==> config.mk <==
export PLATFORM = asap7
export DESIGN_NAME = input_port
export DESIGN_NICKNAME = d
export VERILOG_FILES = /design/src/rtl/sap1_pkg.sv /design/src/rtl/sync_fifo.sv /design/src/rtl/input_port.sv
export SDC_FILE = /design/constraint.sdc
export NUM_CORES = 1
export LEC_CHECK = 0
export BUFFER_PORTS_ARGS = -buffer_cell BUFx2_ASAP7_75t_R
export CORE_MARGIN = 1.5
export CORE_UTILIZATION = 40
export CORNER = WC
export CTS_CLUSTER_DIAMETER = 50
export CTS_CLUSTER_SIZE = 28
export DETAILED_ROUTE_END_ITERATION = 8
export PLACE_DENSITY = 0.57
export SYNTH_ARGS = -nofsm -noshare
export SYNTH_HDL_FRONTEND = slang
export SYNTH_SLANG_ARGS = --single-unit
==> constraint.sdc <==
# times in ps, capacitances in fF
create_clock -name Clock -period 465 [get_ports Clock]
set_input_delay 0 -clock Clock [delete_from_list [all_inputs] [get_ports Clock]]
set_output_delay 0 -clock Clock [all_outputs]
set_load 0.5 [all_outputs]
==> src/rtl/sap1_pkg.sv <==
// rtl/sap1_pkg.sv - shared bus width, status byte layout and helpers
package sap1_pkg;

    localparam int WORD_W         = 8;
    localparam int STAT_BLOCKED   = 7;
    localparam int STAT_UNDERFLOW = 6;
    localparam int STAT_FULL      = 5;
    localparam int STAT_EMPTY     = 4;
    localparam int STAT_COUNT_LSB = 0;
    localparam int STAT_COUNT_W   = 3;

    // Occupancy field is 3 bits wide, so deep FIFOs report at most 7.
    function automatic logic [STAT_COUNT_W-1:0] sat_count(input logic [4:0] count);
        return (count > 5'd7) ? 3'd7 : count[STAT_COUNT_W-1:0];
    endfunction

endpackage

==> src/rtl/sync_fifo.sv <==
// rtl/sync_fifo.sv - single-clock FIFO with zero-latency head read
module sync_fifo #(
    parameter int DEPTH = 4,
    parameter int WIDTH = 8,
    localparam int AW   = $clog2(DEPTH)
) (
    input  logic             clock,
    input  logic             reset,
    input  logic             push,
    input  logic             pop,
    input  logic [WIDTH-1:0] wr_data,
    output logic [WIDTH-1:0] rd_data,
    output logic [AW:0]      count,
    output logic             empty,
    output logic             full
);

    logic [WIDTH-1:0] mem [DEPTH];
    logic [AW-1:0]    wr_ptr;
    logic [AW-1:0]    rd_ptr;

    // Callers gate push with !full and pop with !empty.
    always_ff @(posedge clock) begin
        if (reset) begin
            wr_ptr <= '0;
            rd_ptr <= '0;
            count  <= '0;
        end else begin
            if (push) wr_ptr <= wr_ptr + 1'b1;
            if (pop)  rd_ptr <= rd_ptr + 1'b1;
            case ({push, pop})
                2'b10:   count <= count + 1'b1;
                2'b01:   count <= count - 1'b1;
                default: count <= count;
            endcase
        end
    end

    // Storage carries no reset; its contents are only visible while count > 0.
    always_ff @(posedge clock) begin
        if (push && !reset) mem[wr_ptr] <= wr_data;
    end

    assign rd_data = mem[rd_ptr];
    assign empty   = (count == '0);
    assign full    = (count == (AW+1)'(DEPTH));

endmodule

==> src/rtl/input_port.sv <==
// rtl/input_port.sv - producer-fed input FIFO driving the W-bus
module input_port
    import sap1_pkg::*;
#(
    parameter int DEPTH = 4,
    parameter int WIDTH = 8,
    localparam int AW   = $clog2(DEPTH)
) (
    input  logic             Clock,
    input  logic             Reset,
    input  logic [WIDTH-1:0] in_data,
    input  logic             in_valid,
    output logic             in_ready,
    input  logic             enable_output,
    input  logic             enable_status,
    output logic [WIDTH-1:0] data_bus_out,
    output logic             bus_drive,
    output logic             empty,
    output logic             full
);

    logic [WIDTH-1:0]  head;
    logic [AW:0]       count;
    logic              push;
    logic              pop;
    logic              status_rd;
    logic              blocked;
    logic              underflow;
    logic [WORD_W-1:0] status;

    assign in_ready  = !full;
    assign push      = in_valid && !full;
    assign pop       = enable_output && !empty;
    assign status_rd = enable_status && !enable_output;

    sync_fifo #(.DEPTH(DEPTH), .WIDTH(WIDTH)) u_fifo (
        .clock   (Clock),
        .reset   (Reset),
        .push    (push),
        .pop     (pop),
        .wr_data (in_data),
        .rd_data (head),
        .count   (count),
        .empty   (empty),
        .full    (full)
    );

    // Sticky flags: a status read clears them, but a same-cycle set wins.
    always_ff @(posedge Clock) begin
        if (Reset) begin
            blocked   <= 1'b0;
            underflow <= 1'b0;
        end else begin
            blocked   <= (in_valid && full)      || (blocked   && !status_rd);
            underflow <= (enable_output && empty) || (underflow && !status_rd);
        end
    end

    always_comb begin
        status                                   = '0;
        status[STAT_BLOCKED]                     = blocked;
        status[STAT_UNDERFLOW]                   = underflow;
        status[STAT_FULL]                        = full;
        status[STAT_EMPTY]                       = empty;
        status[STAT_COUNT_LSB +: STAT_COUNT_W]   = sat_count(5'(count));
    end

    // Bus mux drives zero when idle so it can be OR-ed with other sources.
    always_comb begin
        bus_drive    = 1'b0;
        data_bus_out = '0;
        if (enable_output) begin
            bus_drive    = 1'b1;
            data_bus_out = empty ? '0 : head;
        end else if (enable_status) begin
            bus_drive    = 1'b1;
            data_bus_out = status;
        end
    end

endmodule

==> out/qor.txt, run 1 <==
status -> completed
P&R area growth vs syn -> 16.1%
Mapped Nets -> 270
multi-input logic area -> 15.7 µm²
num rows -> 32
Synth Cell Area -> 32.3 µm²
Min-Delay Endpoint -> u_fifo.count[2]
CP top delay family -> flip-flops
Max FO, Critical Path -> 10
Tmin final -> 439 ps
Leakage -> 452 nW
Layout Skew -> 8.63 ps
n_diodes -> 0
FF+latch area -> 12.6 µm²
drt initial violations -> 49
GRT Overall Usage -> 0.0585
type of the most critical hold path -> in -> reg
total power -> 0.269 mW
R2R cell count -> 4
largest net degree at the start of global routing -> 33
Synthesis Warnings -> 1
Synth cell types -> 32
most frequent cell after synthesis -> DFFHQNx1
Post-DRT Antenna Nets -> 0
P per Cell Area -> 7160 mW/mm²
clk root buf -> BUFx2
DPL Wire Length -> 463 µm
synthesized area per cell -> 0.126 µm²
register area share after synthesis -> 0.388
total grt overflow -> 0
Crit Path Class -> reg -> out
PortBufs -> 24
Max-Cap Viols -> 0
nets -> 313
WP data required -> 465 ps
hold-critical path depth -> 5
Worst R2R Start -> u_fifo.wr_ptr[1]
via/cell ratio -> 6.50
Crit. End Element -> output port
# fillers -> 444
Startpoint Class -> register
die height -> 12.0 µm
post-route setup TNS -> 0 ps
Main synth FF type -> DFFHQNx1
Placer Congestion -> 0.518
Synth area leader -> DFFHQNx1
reg2reg end -> u_fifo.mem[1][1]
via count -> 2,373
slowest CP cell -> DFFHQNx2
most frequent cells after synthesis -> 43 x DFFHQNx1, 34 x INVx1, 24 x AND4x1, 24 x AO21x2, 22 x AO21x1
crit path cell chain -> NAND3x1, AND2x2, OA21x2, AO21x1, BUFx2
# DRC -> 0
Finish-stage setup viols -> 0
WL per Instance -> 1.87 µm
leading post-synthesis cells by cell area -> DFFHQNx1 39%, AND4x1 7.6%, AO21x2 7.6%
RSZ-0062 raised after global routing -> false
number of buffer and inverter stages on the critical path -> 1
initial core utilization -> 0.417
Die ar. -> 144 µm²
FF+latch count, synth -> 43
FMAX -> 2280 MHz
H-tree Lvls -> 2
CTS sink cnt -> 43
Skew-Pair Late Insertion Delay -> 83 ps
CTS clk-pin slew, worst paths -> 64 ps
CTS Buffer Depth -> 2
fin crit share -> 0.945
first-pass GRT wire length -> 1100 µm
share of flip-flops with an asynchronous set or reset -> 0
TritonCTS Buffers -> 5
Mapped Cells -> 257
vias in the first global route -> 2,149
drt first pass iters -> 3
min-delay src -> enable_output
crit path DAT -> 439 ps
final hold viol count -> 0
slowest stage delay, CP -> 135 ps
relative slew slack -> 0.519
Worst-Margin Slew -> 154 ps
worst vdd ir -> 0.00172 V
share of cells above drive strength 1 -> 0.419
Ports -> 25
CTS tree -> done
final wirelength -> 684 µm
share of the synthesized area in the top cell type -> 0.388
core area -> 77.4 µm²
flop-to-flop setup slack -> 70 ps
Die X -> 12.0 µm
Slew Limit Fails -> 0
Levels on crit path -> 5
[worst min-delay path: stages]
cell     delay [ps]
BUFx2            19
BUFx2            30
AO21x1           31
AOI22x1          14
AND3x1           25
[flip-flops by register name, indices dropped and copies added, names as in the netlist, named ones only]
name,flops
blocked,1
u_fifo.count,3
u_fifo.wr_ptr,2
u_fifo.mem,32
underflow,1
u_fifo.rd_ptr,2
[cells by family (layout without fill, tap and decap cells)]
family	Yosys count	in the layout	share of synthesized area
AND/OR/NAND/NOR	66	66	0.201
buffers and inverters	62	106	0.125
flip-flops	43	43	0.388
XOR/XNOR	3	3	0.0153
AO/OA/AOI/OAI	83	83	0.270
[metal layers]
layer	share of wire	vias up	wire length, µm	global-route usage
M1	-	971	-	-
M2	0.43	1268	294	0.140
M3	0.47	110	321	0.112
M4	0.063	24	43	0.0138
M5	0.037	0	25	0.0183
M6	0	0	0	0
M7	0	-	0	0
[worst max-delay path by stage]
stage / start / endpoint / slack (ps)
CTS: register / data_bus_out[6] / 5
detailed placement: u_fifo.count[1] / u_fifo.mem[3][6] / 79
global route: u_fifo.count[2] / data_bus_out[4] / 9
floorplan: u_fifo.count[1] / u_fifo.mem[0][0] / 96
finish: u_fifo.count[2] / data_bus_out[4] / 26
global placement: u_fifo.count[1] / u_fifo.mem[3][1] / 83
[power by group]
group          total [mW]  leakage (nW)  internal (mW)  switching, mW
clock network      0.0630          19.8         0.0342         0.0288
logic              0.0743           308         0.0427         0.0313
registers           0.131           124          0.119         0.0118
[cell usage in the layout (no fill, tap or decap)]
cell type,instances
AND2x2,7
AND3x1,4
AND4x1,24
AO21x1,22
AO21x2,24
AO32x1,6
AOI21x1,10
AOI22x1,1
BUFx10,1
BUFx2,66
BUFx24,1
BUFx6f,1
DFFHQNx1,41
DFFHQNx2,2
INVx1,34
INVx2,2
INVx8,1
NAND2x1,10
NAND2x2,1
NAND3x1,1
NOR2x1,7
NOR3x1,1
OA211x2,12
OA21x2,4
OAI21x1,2
OAI22x1,2
OR2x2,1
OR2x6,1
OR3x1,6
OR5x1,3
XNOR2x1,1
XNOR2x2,1
XOR2x2,1
[metrics by stage]
step	hold WS [ps]	setup slack, ps	cells	area, µm²	utilization
2_1_floorplan	12.7	95.7	257	32.3	-
3_3_place_gp	40.6	82.7	326	34.1	0.440
3_5_place_dp	40.2	79.0	326	34.1	0.440
4_1_cts	2.68	4.96	365	37.4	0.483
5_1_grt	4.07	8.77	365	37.5	0.484
6_report	3.17	25.6	365	37.5	0.484
[what timing repair did]
action	4_1_cts	5_1_grt
setup buffers	0	0
hold buffers	31	0
endpoints found under the hold margin	43	0
resized for setup	1	4
endpoints found under the setup margin	5	7
[layout make-up]
cell class	count	area share
Timing Repair Buffer	61	0.121
Sequential cell	43	0.335
Tap cell	64	0.0498
Clock buffer	8	0.0288
Multi-Input combinational cell	152	0.419
Inverter	37	0.0467
Power figures use the tool's default switching activity.
==> run 2: changes to the inputs <==
REMOVE_ABC_BUFFERS = 1   (was default)
SKIP_CTS_REPAIR_TIMING = 1   (was default)
clock period = 470 ps   (was 465 ps; I/O delays follow)
==> run 2 against run 1 <==
Design area down 1.7%. Critical path depth up 1. Sequential share of layout area up 0.53 points. Worst setup slack worse by 11 ps. First-iteration DRC count up 20%. Worst hold slack better by 2.5 ps. Sequential power about the same. Sequential cell count unchanged. Clock-buffer cell count unchanged. Die area unchanged.
==> out/qor.txt, run 2 (synthesis results as in run 1) <==
final wirelength -> 702 µm
reg2reg end -> u_fifo.mem[2][1]
Startpoint Class -> register
CTS clk-pin slew, worst paths -> 58 ps
Top Registers -> u_fifo.mem (32), u_fifo.count (3)
clk root buf -> BUFx2
crit path DAT -> 455 ps
# DRC -> 0
sw frac -> 0.286
total grt overflow -> 0
Slew Limit Fails -> 0
Max-Cap Viols -> 0
Skew-Pair Late Insertion Delay -> 79 ps
share of cells above drive strength 1 -> 0.413
core area -> 77.4 µm²
nets -> 312
P&R area growth vs syn -> 14.1%
RSZ-0062 raised after global routing -> false
Post-DRT Antenna Nets -> 0
Clk pwr share -> 0.166
combinational share of power -> 0.302
Worst-Margin Slew -> 140 ps
n_diodes -> 0
post-route setup TNS -> 0 ps
Hold WS -> 5.66 ps
drt initial violations -> 59
Placer Congestion -> 0.538
first-pass GRT wire length -> 1090 µm
hold-critical path depth -> 4
type of the most critical hold path -> in -> reg
H-tree Lvls -> 2
Reg power frac -> 0.533
Max FO, Critical Path -> 32
Finish-stage setup viols -> 0
slowest CP cell -> DFFHQNx2
largest reg by FF count -> u_fifo.mem
via/cell ratio -> 6.72
P per Cell Area -> 6590 mW/mm²
worst vdd ir -> 0.00167 V
P_sw -> 0.0693 mW
CTS tree -> done
status -> completed
multi-input logic area -> 15.7 µm²
FMAX -> 2200 MHz
crit path cell chain -> BUFx4, NAND2x1, OA211x2, AO21x1, AO32x1, BUFx2
die height -> 12.0 µm
CTS Buffer Depth -> 2
drt first pass iters -> 2
M4 wire len -> 56 µm
initial core utilization -> 0.417
relative slew slack -> 0.562
commonest non-fill, non-tap cells in the layout -> 67 x BUFx2, 42 x DFFHQNx1, 34 x INVx1, 24 x AND4x1, 24 x AO21x2
M3 WL -> 326 µm
PortBufs -> 24
# fillers -> 427
via count -> 2,445
WP data required -> 470 ps
fin crit share -> 0.968
largest net degree at the start of global routing -> 33
Tmin final -> 455 ps
R2R cell count -> 5
DPL Wire Length -> 469 µm
Leakage -> 437 nW
Die X -> 12.0 µm
Crit. End Element -> output port
Min-Delay Endpoint -> u_fifo.mem[1][4]
num rows -> 32
CTS sink cnt -> 43
total power -> 0.243 mW
min-delay src -> in_data[4]
number of flip-flops in the largest register -> 32
final hold viol count -> 0
setup ws final -> 15.0 ps
FF+latch area -> 12.6 µm²
Crit Path Class -> reg -> out
post-place setup slack -> 79.7 ps
flop-to-flop setup slack -> 72 ps
GRT Overall Usage -> 0.0578
internal power -> 0.173 mW
WL per Instance -> 1.93 µm
leading cell type in the layout, fill and taps excluded -> BUFx2
Highest Signal Layer -> M5
M2 WL -> 299 µm
Worst R2R Start -> u_fifo.count[1]
slowest stage delay, CP -> 90 ps
Ports -> 25
Die ar. -> 144 µm²
vias in the first global route -> 2,060
Layout Skew -> 5.46 ps
TritonCTS Buffers -> 5
Layout Utilization -> 0.476
==> run 2: worst max-delay path by stage <==
| stage | from | slack, ps | cells after the start | end |
|---|---|---|---|---|
| floorplan | u_fifo.wr_ptr[0] | 18 | 4 | u_fifo.wr_ptr[1] |
| global placement | u_fifo.count[1] | 82 | 5 | u_fifo.mem[2][1] |
| detailed placement | u_fifo.count[1] | 80 | 5 | u_fifo.mem[2][1] |
| CTS | register | 7 | 6 | data_bus_out[7] |
| global route | register | 0.5 | 6 | data_bus_out[1] |
| finish | register | 15 | 6 | data_bus_out[7] |
==> run 2: critical path, delay by kind of cell (launching register included) <==
| kind | cells | cell delay, ps |
|---|---|---|
| buffers and inverters | 2 | 112 |
| AO/OA/AOI/OAI | 3 | 143 |
| AND/OR/NAND/NOR | 1 | 24 |
| flip-flops | 1 | 90 |
==> run 2: layout make-up <==
class                   instances  area share
multi-input cells             152       0.426
flip-flops and latches         43       0.340
repair buffers                 60       0.119
well taps                      64      0.0506
inverters                      37      0.0474
clock buffers                   8      0.0158
==> run 2: per-layer routing <==
layer	track usage	vias to the layer above
M7	0	-
M6	0	0
M5	0.0144	0
M4	0.0192	21
M3	0.110	119
M2	0.138	1336
M1	-	969
==> run 2: stage by stage <==
stage / cell area, µm² / std cells
after floorplan: 30.0 / 232
after CTS: 34.7 / 335
after global placement: 34.2 / 327
final: 36.9 / 364
after detailed placement: 34.2 / 327
after global routing: 36.9 / 364
==> run 2: power by group through the flow <==
| stage | sequential [mW] | combinational (mW) | clock (mW) |
|---|---|---|---|
| finish | 0.129 | 0.0732 | 0.0402 |
| global route | 0.131 | 0.0775 | 0.0432 |
| CTS | 0.129 | 0.0665 | 0.0403 |
| detailed placement | 0.133 | 0.0661 | 0 |
| global placement | 0.133 | 0.0662 | 0 |
| floorplan | 0.134 | 0.0525 | 0 |
==> run 3: changes to the inputs <==
SYNTH_HIERARCHICAL = 1   (was default)
SYNTH_MINIMUM_KEEP_SIZE = 0   (was default)
==> run 3 against run 2 <==
Via count is 11% lower. Area after synthesis decreased by 3.0%. Sequential share of layout area fell by 0.58 points. Sequential power rose by 35%. Largest power group unchanged. Cell count grew 2.2%. Total power rose by 74%. Clock power increased by 96%.
==> out/qor.txt, run 3 <==
status -> completed
placed insts -> 324
Top Registers -> u_fifo/mem (32), u_fifo/count (3)
nets -> 320
Skew-Pair Late Insertion Delay -> 83 ps
relative slew slack -> 0.616
Finish-stage setup viols -> 0
clk root buf -> BUFx2
final non-filler cell total -> 372
final wirelength -> 579 µm
post-place setup slack -> 32.9 ps
Slew Limit Fails -> 0
share of the synthesized area in the top cell type -> 0.400
CTS tree -> done
Layout Utilization -> 0.493
sw frac -> 0.289
H-tree Lvls -> 2
min-delay src -> Reset
Die ar. -> 140 µm²
Worst R2R Start -> u_fifo/count[2]
Crit. End Element -> output port
Crit Path Class -> reg -> out
Startpoint Class -> register
combinational share of power -> 0.402
Ports -> 25
CTS sink cnt -> 43
initial core utilization -> 0.412
Main synth FF type -> DFFHQNx1
FMAX -> 2220 MHz
internal power -> 0.300 mW
M3 WL -> 264 µm
crit path DAT -> 451 ps
crit path cell chain -> BUFx4f, NAND2x1, OA211x2, AO21x1, AO32x1, BUFx2
Tmin final -> 451 ps
largest net degree at the start of global routing -> 33
WL per Instance -> 1.56 µm
CTS Buffer Depth -> 2
P&R area growth vs syn -> 19.7%
Clk pwr share -> 0.186
slowest CP cell -> DFFHQNx2
R2R cell count -> 9
core area -> 76.0 µm²
Post-DRT Antenna Nets -> 0
CTS clk-pin slew, worst paths -> 65 ps
register area share after synthesis -> 0.400
vias in the first global route -> 1,840
via/cell ratio -> 5.84
Final Cell Area -> 37.5 µm²
type of the most critical hold path -> in -> reg
Max-Cap Viols -> 0
share of cells above drive strength 1 -> 0.442
most frequent cells after synthesis -> 43 x DFFHQNx1, 34 x NAND2x1, 27 x AO21x1, 27 x INVx1, 26 x OA21x2
Max FO, Critical Path -> 32
num rows -> 32
Layout Skew -> 8.49 ps
Placed Area -> 33.1 µm²
drt first pass iters -> 4
M2 WL -> 268 µm
largest reg by FF count -> u_fifo/mem
M4 wire len -> 31 µm
slowest stage delay, CP -> 95 ps
TritonCTS Buffers -> 5
Synth area leader -> DFFHQNx1
share of flip-flops with an asynchronous set or reset -> 0
Die X -> 11.9 µm
GRT Overall Usage -> 0.0505
setup ws final -> 18.9 ps
flop-to-flop setup slack -> 27 ps
n_diodes -> 0
hold-critical path depth -> 5
# fillers -> 425
PortBufs -> 24
Synth cell types -> 27
worst vdd ir -> 0.00283 V
DPL Wire Length -> 398 µm
Hold WS -> 16.4 ps
commonest non-fill, non-tap cells in the layout -> 78 x BUFx2, 42 x DFFHQNx1, 34 x NAND2x1, 27 x INVx1, 27 x AO21x1
Placer Congestion -> 0.536
Min-Delay Endpoint -> underflow
FF+latch count, synth -> 43
reg2reg end -> u_fifo/mem[1][5]
Leakage -> 451 nW
final hold viol count -> 0
Synthesis Warnings -> 33
Worst-Margin Slew -> 123 ps
via count -> 2,174
# DRC -> 0
number of flip-flops in the largest register -> 32
synthesized area per cell -> 0.127 µm²
drt initial violations -> 51
P per Cell Area -> 11,300 mW/mm²
fin crit share -> 0.960
P_sw -> 0.122 mW
first-pass GRT wire length -> 886 µm
leading post-synthesis cells by cell area -> DFFHQNx1 40%, NAND2x1 9.5%, OA21x2 8.5%
Synth Cell Area -> 31.3 µm²
Mapped Cells -> 246
die height -> 11.9 µm
most frequent cell after synthesis -> DFFHQNx1
leading cell type in the layout, fill and taps excluded -> BUFx2
Reg power frac -> 0.412
total grt overflow -> 0
WP data required -> 470 ps
[run 3: area by class of cell]
| cell class | instances | area [µm²] | area share |
|---|---|---|---|
| Timing Repair Buffer | 74 | 5.44 | 0.145 |
| Inverter | 31 | 1.47 | 0.0393 |
| Sequential cell | 43 | 12.6 | 0.335 |
| Multi-Input combinational cell | 152 | 14.7 | 0.393 |
| Tap cell | 64 | 1.87 | 0.0497 |
| Clock buffer | 8 | 1.44 | 0.0385 |
[run 3: power groups by stage]
stage	Combinational (mW)	Clock (mW)	Sequential, mW
after global routing	0.180	0.0818	0.177
final	0.170	0.0786	0.174
after floorplan	0.126	0	0.181
after global placement	0.159	0	0.178
after CTS	0.161	0.0794	0.174
after detailed placement	0.160	0	0.178
[run 3: layer usage]
| metal | global-route usage | up-vias | share of wire |
|---|---|---|---|
| M7 | 0 | - | 0 |
| M6 | 0 | 0 | 0 |
| M5 | 0.0137 | 0 | 0.024 |
| M4 | 0.0179 | 19 | 0.054 |
| M3 | 0.0918 | 74 | 0.46 |
| M2 | 0.124 | 1154 | 0.46 |
| M1 | - | 927 | - |
[run 3: logic make-up (layout without fill, tap and decap cells)]
group	Yosys count	in the layout	synth area share
AND/OR/NAND/NOR	78	78	0.227
AO/OA/AOI/OAI	70	70	0.223
buffers and inverters	51	113	0.130
flip-flops	43	43	0.400
XOR/XNOR	4	4	0.0205
[run 3: worst max path at each step]
stage                               start  slack, ps               end
after detailed placement  u_fifo/count[2]         33  u_fifo/mem[1][6]
after floorplan           u_fifo/count[1]         25  u_fifo/mem[1][0]
final                            register         19   data_bus_out[6]
after CTS                        register          6   data_bus_out[6]
after global placement    u_fifo/count[2]         39  u_fifo/mem[1][3]
after global routing             register       -0.2   data_bus_out[5]
[run 3: critical path, delay by kind of cell, from the launching register on]
| family | cells | cell delay [ps] |
|---|---|---|
| AOI/OAI and AO/OA | 3 | 142 |
| buffers and inverters | 2 | 97 |
| DFF | 1 | 95 |
| and+or+nand+nor | 1 | 22 |
[run 3: per-stage QoR]
step                      total power [mW]  setup TNS (ps)
final                                0.422               0
after global routing                 0.438          -0.218
after CTS                            0.414               0
after detailed placement             0.338               0
after global placement               0.338               0
after floorplan                      0.307               0
